[src/rtl/inv_add_round_key_if.sv]
`default_nettype none
// ============================================================================
// Module      : inv_add_round_key_if
// Description : Bundle of data path and key-store signals for the inverse
//               AddRoundKey pipeline stage. The master side drives blocks and
//               key writes; the slave side (the stage itself) returns results.
// Revision    : 1.0  initial release
// ============================================================================
interface inv_add_round_key_if;
  logic         enable;       // capture data_in this cycle
  logic [131:0] data_in;      // [131:128] round header, [127:0] state
  logic [131:0] data_out;     // [131:128] round header, [127:0] state ^ key
  logic         key_wr_en;    // key slot write strobe
  logic [3:0]   key_wr_idx;   // key slot index, 0..9 valid
  logic [127:0] key_wr_data;  // round key
  logic         key_clr;      // clear all slot-valid bits
  logic         key_ready;    // all slots valid
  logic         err;          // one-cycle rejected-block pulse

  modport master (
    output enable, data_in, key_wr_en, key_wr_idx, key_wr_data, key_clr,
    input  data_out, key_ready, err
  );

  modport slave (
    input  enable, data_in, key_wr_en, key_wr_idx, key_wr_data, key_clr,
    output data_out, key_ready, err
  );
endinterface
`default_nettype wire

[src/rtl/inv_add_round_key.sv]
`default_nettype none
// ============================================================================
// Module      : inv_add_round_key
// Description : Inverse-cipher AddRoundKey pipeline stage. Holds ten 128-bit
//               round keys with a slot-valid mask and XORs the key selected
//               by the block header (slot = 10 - header) into the state with
//               one cycle of latency. Header 0 is a bubble; out-of-range
//               headers or blocks needing an unloaded key are dropped to zero
//               and flagged with a one-cycle err pulse.
// Revision    : 1.0  initial release
// ============================================================================
module inv_add_round_key (
  input  wire logic             clk,
  input  wire logic             rst,
  inv_add_round_key_if.slave    bus
);

  localparam int         c_NUM_SLOTS = 10;
  localparam logic [3:0] c_MAX_HDR   = 4'd10;

  // --------------------------------------------------------------------------
  // Key store and registered pipeline state
  // --------------------------------------------------------------------------
  logic [127:0]           key_q [c_NUM_SLOTS];
  logic [c_NUM_SLOTS-1:0] valid_q;
  logic [c_NUM_SLOTS-1:0] valid_d;
  logic                   ready_q;
  logic                   ready_d;
  logic [131:0]           data_q;
  logic [131:0]           data_d;
  logic                   err_q;
  logic                   err_d;

  // Combinational view of the incoming block
  logic [3:0]             w_hdr;
  logic [127:0]           w_state;
  logic [3:0]             w_slot;
  logic [127:0]           w_key;
  logic                   w_slot_valid;

  assign w_hdr   = bus.data_in[131:128];
  assign w_state = bus.data_in[127:0];
  assign w_slot  = c_MAX_HDR - w_hdr;

  // Key lookup reads the pre-edge store, so a same-cycle write to the slot
  // being read cannot leak into this cycle's result.
  always_comb begin
    w_key        = '0;
    w_slot_valid = 1'b0;
    for (int i = 0; i < c_NUM_SLOTS; i++) begin
      if (w_slot == 4'(i)) begin
        w_key        = key_q[i];
        w_slot_valid = valid_q[i];
      end
    end
  end

  // Next slot-valid mask: clear dominates any simultaneous write.
  always_comb begin
    valid_d = valid_q;
    if (bus.key_clr) begin
      valid_d = '0;
    end else if (bus.key_wr_en) begin
      for (int i = 0; i < c_NUM_SLOTS; i++) begin
        if (bus.key_wr_idx == 4'(i)) begin
          valid_d[i] = 1'b1;
        end
      end
    end
  end

  // key_ready follows the current mask one cycle later and drops right after
  // a clear without waiting for the mask register to update first.
  always_comb begin
    ready_d = (&valid_q) & ~bus.key_clr;
  end

  // Pipeline register next state: classify the block by header and slot.
  always_comb begin
    data_d = data_q;
    err_d  = 1'b0;
    if (bus.enable) begin
      if (w_hdr == 4'd0) begin
        data_d = '0;
      end else if (w_hdr > c_MAX_HDR) begin
        data_d = '0;
        err_d  = 1'b1;
      end else if (!w_slot_valid) begin
        data_d = '0;
        err_d  = 1'b1;
      end else begin
        data_d = {w_hdr, w_state ^ w_key};
      end
    end
  end

  // Key data carries no reset; only the valid mask decides whether it is used.
  always_ff @(posedge clk) begin
    if (bus.key_wr_en && !bus.key_clr) begin
      for (int i = 0; i < c_NUM_SLOTS; i++) begin
        if (bus.key_wr_idx == 4'(i)) begin
          key_q[i] <= bus.key_wr_data;
        end
      end
    end
  end

  // Control state and the single data pipeline register.
  always_ff @(posedge clk or posedge rst) begin
    if (rst) begin
      valid_q <= '0;
      ready_q <= 1'b0;
      data_q  <= '0;
      err_q   <= 1'b0;
    end else begin
      valid_q <= valid_d;
      ready_q <= ready_d;
      data_q  <= data_d;
      err_q   <= err_d;
    end
  end

  // A registered bubble header always presents an all-zero word downstream.
  assign bus.data_out  = (data_q[131:128] == 4'd0) ? '0 : data_q;
  assign bus.key_ready = ready_q;
  assign bus.err       = err_q;

endmodule
`default_nettype wire

[src/flat_wrapper.sv]
// flat-port wrapper written by rule: the top's interface ports become plain ports
module inv_add_round_key_flat 
  (clk, rst, bus_enable, bus_data_in, bus_key_wr_en, bus_key_wr_idx, bus_key_wr_data, bus_key_clr, bus_data_out, bus_key_ready, bus_err);
  inv_add_round_key_if bus_i ();
  input  wire logic clk;
  input  wire logic rst;
  input wire logic [$bits(bus_i.enable)-1:0] bus_enable;
  input wire logic [$bits(bus_i.data_in)-1:0] bus_data_in;
  input wire logic [$bits(bus_i.key_wr_en)-1:0] bus_key_wr_en;
  input wire logic [$bits(bus_i.key_wr_idx)-1:0] bus_key_wr_idx;
  input wire logic [$bits(bus_i.key_wr_data)-1:0] bus_key_wr_data;
  input wire logic [$bits(bus_i.key_clr)-1:0] bus_key_clr;
  output wire logic [$bits(bus_i.data_out)-1:0] bus_data_out;
  output wire logic [$bits(bus_i.key_ready)-1:0] bus_key_ready;
  output wire logic [$bits(bus_i.err)-1:0] bus_err;
  assign bus_i.enable = bus_enable;
  assign bus_i.data_in = bus_data_in;
  assign bus_i.key_wr_en = bus_key_wr_en;
  assign bus_i.key_wr_idx = bus_key_wr_idx;
  assign bus_i.key_wr_data = bus_key_wr_data;
  assign bus_i.key_clr = bus_key_clr;
  assign bus_data_out = bus_i.data_out;
  assign bus_key_ready = bus_i.key_ready;
  assign bus_err = bus_i.err;
  inv_add_round_key u_core (.clk(clk), .rst(rst), .bus(bus_i));
endmodule
[config.mk]
export PLATFORM = ihp-sg13g2
export DESIGN_NAME = inv_add_round_key_flat
export DESIGN_NICKNAME = d
export VERILOG_FILES = /design/src/rtl/inv_add_round_key_if.sv /design/src/rtl/inv_add_round_key.sv /design/src/flat_wrapper.sv
export SDC_FILE = /design/constraint.sdc
export NUM_CORES = 2
export LEC_CHECK = 0
export BUFFER_PORTS_ARGS = -buffer_cell sg13g2_buf_2
export CORE_UTILIZATION = 40
export DETAILED_ROUTE_END_ITERATION = 10
export GPL_ROUTABILITY_DRIVEN = 0
export PLACE_DENSITY = 0.69
export RECOVER_POWER = 25
export SYNTH_ARGS = -nofsm -noshare
export SYNTH_HDL_FRONTEND = slang
export SYNTH_SLANG_ARGS = --single-unit
[constraint.sdc]
create_clock -name clk -period 3.3 [get_ports clk]
set_clock_uncertainty 0.05 [all_clocks]
set_input_delay 0.33 -clock clk [delete_from_list [all_inputs] [get_ports clk]]
set_output_delay 0.33 -clock clk [all_outputs]
set_load 0.005 [all_outputs]
# After elaboration in Yosys (flattened, before gate mapping)
# Memories as Yosys holds them, arrays and structs flattened.
# Cells that the tools add are included.
[classes] add_sub_neg=1 magnitude_cmp=1 n_eq_ne=18 n_mux=97 n_bitwise=3 n_reduce_logical=37
[op_table] operator="two-way mux 128 bit" n=19
[op_table] operator="OR reduction 128 bit" n=9
[op_table] operator="two-way mux 132 bit" n=4
[op_table] operator="bitwise XOR 128 bit" n=1
[op_table] operator="two-way mux 1 bit" n=63
[op_table] operator="two-way mux 4 bit" n=9
[op_table] operator="== test 4 x 3 -> 1 bit (second input constant)" n=8
[op_table] operator="nonzero test 2 bit" n=11
[op_table] operator="two-way mux 10 bit" n=2
[op_table] operator="AND reduction 2 bit" n=10
[op_table] operator="== test 4 x 2 -> 1 bit (second input constant)" n=4
[op_table] operator="== test 4 bit (second input constant)" n=4
[op_table] operator="zero test 4 bit" n=4
[op_table] operator="AND reduction 10 bit" n=1
[op_table] operator="== test 4 x 1 -> 1 bit (second input constant)" n=2
[op_table] operator="greater-than comparator 4 bit (second input constant)" n=1
[op_table] operator="subtractor 4 bit (first input constant)" n=1
[op_table] operator="bitwise AND 1 bit" n=1
[op_table] operator="logical AND 1 bit" n=1
[op_table] operator="zero test 1 bit" n=1
[op_table] operator="inverter 1 bit" n=1
[word_totals] reg_bits=144 ramBits=1280 inputBits=269 out_inout_bits=134 elab_cells=171 memories=1
[mem_list] memory="u_core.key_q" words=10 word_bits=128 read_ports=10 rd_ports_with_merged_regs=0 write_ports=1 line="inv_add_round_key.sv:24" text="logic [127:0] key_q [c_NUM_SLOTS];"

# Logic depth before layout (Yosys ltp)
[depth] ltp_word=16 ltp_mapped=14 depth_no_buf=6

# Least setup slack after synthesis
# No wires, ideal clock.
[synth_path] path_type="input port to flip-flop" start="input bus_data_in[130]" end="register u_core.data_q[115]" setup_ns=0.128 arrival_ns=1.376 required_ns=3.122 path_slack_ns=1.746 path_stages=14 path_buffers=8 cell_sequence="buf_8 buf_16 and2_1 buf_8 and2_1 buf_8 nand2_2 nand4_1 buf_4 nand2_2 buf_8 buf_16 buf_16 o21ai_1"
[synth_between] elab_chain_cells=16 word_cells_on_any_way=37 cone_classes="add/sub: 1; order compare: 1; eq/ne: 9; mux: 23; bitwise: 1; reduce/logical: 2"
[synth_lines] element="from (decl)" line="flat_wrapper.sv:8" text="input wire logic [$bits(bus_i.data_in)-1:0] bus_data_in;"
[synth_lines] element="subtractor 4 bit" line="inv_add_round_key.sv:43" text="assign w_slot = c_MAX_HDR - w_hdr;"
[synth_lines] element="zero test 4 bit" line="inv_add_round_key.sv:51" text="if (w_slot == 4'(i)) begin"
[synth_lines] element="two-way mux 128 bit (10 in series)" line="inv_add_round_key.sv:51"
[synth_lines] element="bitwise XOR 128 bit" line="inv_add_round_key.sv:92" text="data_d = {w_hdr, w_state ^ w_key};"
[synth_lines] element="two-way mux 132 bit" line="inv_add_round_key.sv:88" text="end else if (!w_slot_valid) begin"
[synth_lines] element="two-way mux 132 bit" line="inv_add_round_key.sv:85" text="end else if (w_hdr > c_MAX_HDR) begin"
[synth_lines] element="two-way mux 132 bit *" line="inv_add_round_key.sv:83" text="if (w_hdr == 4'd0) begin"
[synth_lines] element="to (signal assigned)" line="inv_add_round_key.sv:118" text="data_q <= data_d;"
[synth_lines] element="to (decl)" line="inv_add_round_key.sv:29" text="logic [131:0] data_q;"
# Every way passes the cells marked *; elsewhere a longest branch is shown, timed or not.
# A chain may end at the register's enable or synchronous reset.

# Worst setup path after layout
[layout_path] start="input bus_key_clr" end="memory u_core.key_q[4][12]"
[layout_between] elab_chain_cells=14 word_cells_on_any_way=57 cone_classes="mux: 46; reduce/logical: 11"
[layout_lines] element="from (decl)" line="flat_wrapper.sv:12" text="input wire logic [$bits(bus_i.key_clr)-1:0] bus_key_clr;"
[layout_lines] element="zero test 1 bit *" line="inv_add_round_key.sv:99" text="if (bus.key_wr_en && !bus.key_clr) begin"
[layout_lines] element="logical AND 1 bit *" line="inv_add_round_key.sv:99"
[layout_lines] element="two-way mux 1 bit" line="inv_add_round_key.sv:99"
[layout_lines] element="two-way mux 1 bit (not written as such)" line="inv_add_round_key.sv:102" text="key_q[i] <= bus.key_wr_data;"
[layout_lines] element="OR reduction 128 bit (no line)"
[layout_lines] element="two-way mux 4 bit (no line) or two-way mux 1 bit (tied branches) (9 in series)"
[layout_lines] element="to (decl)" line="inv_add_round_key.sv:24"
# Marks and branches as above.

==> impl_metrics.env <==
export IMPL_status="finished, violations left"
export IMPL_violations="max-fanout violations"
export IMPL_totalPowerFinal_mw=49.0
export IMPL_worst_slew_pin_slew_ns=0.897
export IMPL_vias=47200
export IMPL_dieHeight_um=590
export IMPL_rows=146
export IMPL_placed_area_mm2=0.135
export IMPL_final_util_pct=49.0
export IMPL_hold_viol_final=0
export IMPL_synth_compound_area_share_pct=5.76
export IMPL_drtAntennaViolNets=0
export IMPL_drt_pass1_iter_count=5
export IMPL_synth_area_leaders="dfrbpq_1 57%, mux2_1 22%, a22oi_1 2.8%"
export IMPL_fin_area_mm2=0.150
export IMPL_start_util_pct=40.3
export IMPL_leakage_nw=10800
export IMPL_crit_type="in -> reg"
export IMPL_hold_path_class="in -> reg"
export IMPL_hpwlAfterDp_um=230000
export IMPL_io_pins=403
export IMPL_yosys_area_top_type_share_pct=56.5
export IMPL_synth_comb_area_leader="multiplexers"
export IMPL_post_drt_wl_per_cell_um=39.0
export IMPL_layout_min_cycle_time_ns=2.66
export IMPL_fp_dieW_um=590
export IMPL_ys_flop_type="dfrbpq_1"
export IMPL_clock_fmax_mhz=377
export IMPL_drt_iter0_drc=2361
export IMPL_nNetsFinal=7993
export IMPL_grt_overflow_total=0
export IMPL_numPortBuffers=402
export IMPL_clock_latency_ns=0.46
export IMPL_cts_buffer_depth=4
export IMPL_ir_drop_v=0.0122
export IMPL_fill_cells=16700
export IMPL_cts_sinks=1424
export IMPL_grt_antenna_before_repair=17
export IMPL_whs_ns=0.154
export IMPL_die_area_mm2=0.349
export IMPL_drive_above_1_share_pct=9.02
export IMPL_insertedDiodeCount=0
export IMPL_drc=0
export IMPL_slew_headroom_pct=64.2
export IMPL_layoutNonFillerInstCount=7736
export IMPL_power_density_mw_per_mm2=326
export IMPL_crit_path_end_kind="register"
export IMPL_synth_area_per_cell_um2=23.0
export IMPL_cp_max_fo=8
export IMPL_crit_required_ns=3.57
export IMPL_synthMostInstantiatedCell="mux2_1"
export IMPL_fin_crit_sh_pct=80.5
export IMPL_yosys_area_share_simple_pct=7.76
export IMPL_synthCells=5356
export IMPL_netlist_area_mm2=0.123
export IMPL_cts_max_level=5
export IMPL_track_usage_pct=10.8
export IMPL_ys_ff_latch=1424
export IMPL_setup_viol=0
export IMPL_setup_tns_ns=0
export IMPL_yosysSeqAreaShare_pct=56.5
export IMPL_grt_pass1_vias=50800
export IMPL_synthMuxAreaShare_pct=22.6
export IMPL_cts_tree="done"
export IMPL_yosys_area_top_type="dfrbpq_1"
export IMPL_drv_fanout=1
export IMPL_numCtsBuffers=227
export IMPL_ys_types=35
export IMPL_synth_xor_area_share_pct=1.51
export IMPL_path_clk_slew_ns=0.02
export IMPL_fp_coreArea_mm2=0.306
export IMPL_arrival_ns=2.93
export IMPL_syn2layout_area_growth_pct=21.7
export IMPL_cts_root_buffer="buf_16"
export IMPL_dp_slack_ns=0.557
export IMPL_maxCapViolCount=0
export IMPL_dp_cells=7236
export IMPL_viasPerCell=6.11
export IMPL_yosysWarnings=1
export IMPL_synth_common_cells="1525 x mux2_1, 1424 x dfrbpq_1, 317 x a22oi_1"
export IMPL_tapCellCount=0
export IMPL_postRouteWirelength_um=302000
export IMPL_worst_r2r_setup_slack_ns=1.29
export IMPL_rsz0062_at_grt="false"
export IMPL_drv_slew=0
export IMPL_grt_first_pass_wirelength_um=430000
export IMPL_grt_max_degree=17
export IMPL_cts_resized=0
export IMPL_fin_ws_ns=0.645
export IMPL_cp_start_kind="input pin"
-- kinds of logic after synthesis --
| family | Yosys count |
|---|---|
| mux | 1531 |
| flops | 1424 |
| simple gates | 1008 |
| compound gates | 669 |
| buf+inv | 595 |
| xor+xnor | 128 |
| other cells | 1 |
-- worst max-delay path, stage by stage --
cell	delay (ns)
dlygate4sd3_1	0.45
buf_1	0.21
nand2b_1	0.15
nor3_1	0.20
and2_1	0.29
buf_1	0.33
buf_1	0.37
buf_1	0.36
mux2_1	0.24
-- repair_timing --
item,CTS,global route
endpoints found under the hold margin,433,3
setup buffers,0,0
hold buffers,254,5
-- state kept, by name, indices dropped and copies added (netlist names) --
name / count
u_core.valid_q: 10
u_core.bus.err: 1
u_core.data_q: 132
u_core.bus.key_ready: 1
u_core.key_q: 1280
-- layer usage --
| layer | track usage (%) | routed length (µm) | share of wire [%] | vias up |
|---|---|---|---|---|
| Metal5 | 0.0394 | 583 | 0.19 | - |
| Metal4 | 0.231 | 7130 | 2.4 | 41 |
| Metal2 | 24.6 | 150000 | 50 | 22600 |
| Metal1 | - | - | - | 23700 |
| Metal3 | 18.9 | 144000 | 48 | 906 |
-- area by class of cell --
type	count	area (µm²)	share of cell area [%]
Sequential cell	1424	69800	46.4
Inverter	24	132	0.0882
Multi-Input combinational cell	3336	46400	30.9
Clock buffer	241	10900	7.28
Timing Repair Buffer	1431	13600	9.07
Tie cell	1280	9290	6.19
-- cells in the final DEF, fill, tap and decap left out, types with 5 or more instances in the layout --
cell,instances
mux4_1,6
nor2_1,59
a21oi_1,38
a22oi_1,317
buf_1,721
buf_2,441
dfrbpq_1,1424
nand3b_1,105
o21ai_1,192
and4_1,5
and3_1,10
inv_1,23
buf_16,241
or2_1,9
xnor2_1,104
nand4_1,80
nand2b_1,276
a21o_1,107
buf_4,8
nor4_1,27
a221oi_1,15
mux2_1,1525
xor2_1,24
tiehi,1280
nand3_1,199
dlygate4sd3_1,259
nand2_1,63
and2_1,23
nor2b_1,145
-- worst paths after layout --
check                                      end              start  cells past startpoint
max                        u_core.key_q[4][12]        bus_key_clr                      9
min                          u_core.data_q[22]    bus_data_in[22]                      3
max reg2reg                  u_core.data_q[47]  u_core.valid_q[2]                      8
min reg2reg                  u_core.data_q[96]  u_core.data_q[96]                      2
max in group asynchronous    u_core.data_q[38]                rst                      5
min in group asynchronous   u_core.data_q[101]                rst                      2
-- power by group --
group	internal, mW	switching [mW]	total [mW]
sequential	27.4	1.07	28.5
clock	10.6	5.44	16.1
combinational	2.52	1.92	4.45
total	40.5	8.44	49.0
No activity file was read; power rests on OpenSTA's default activity.
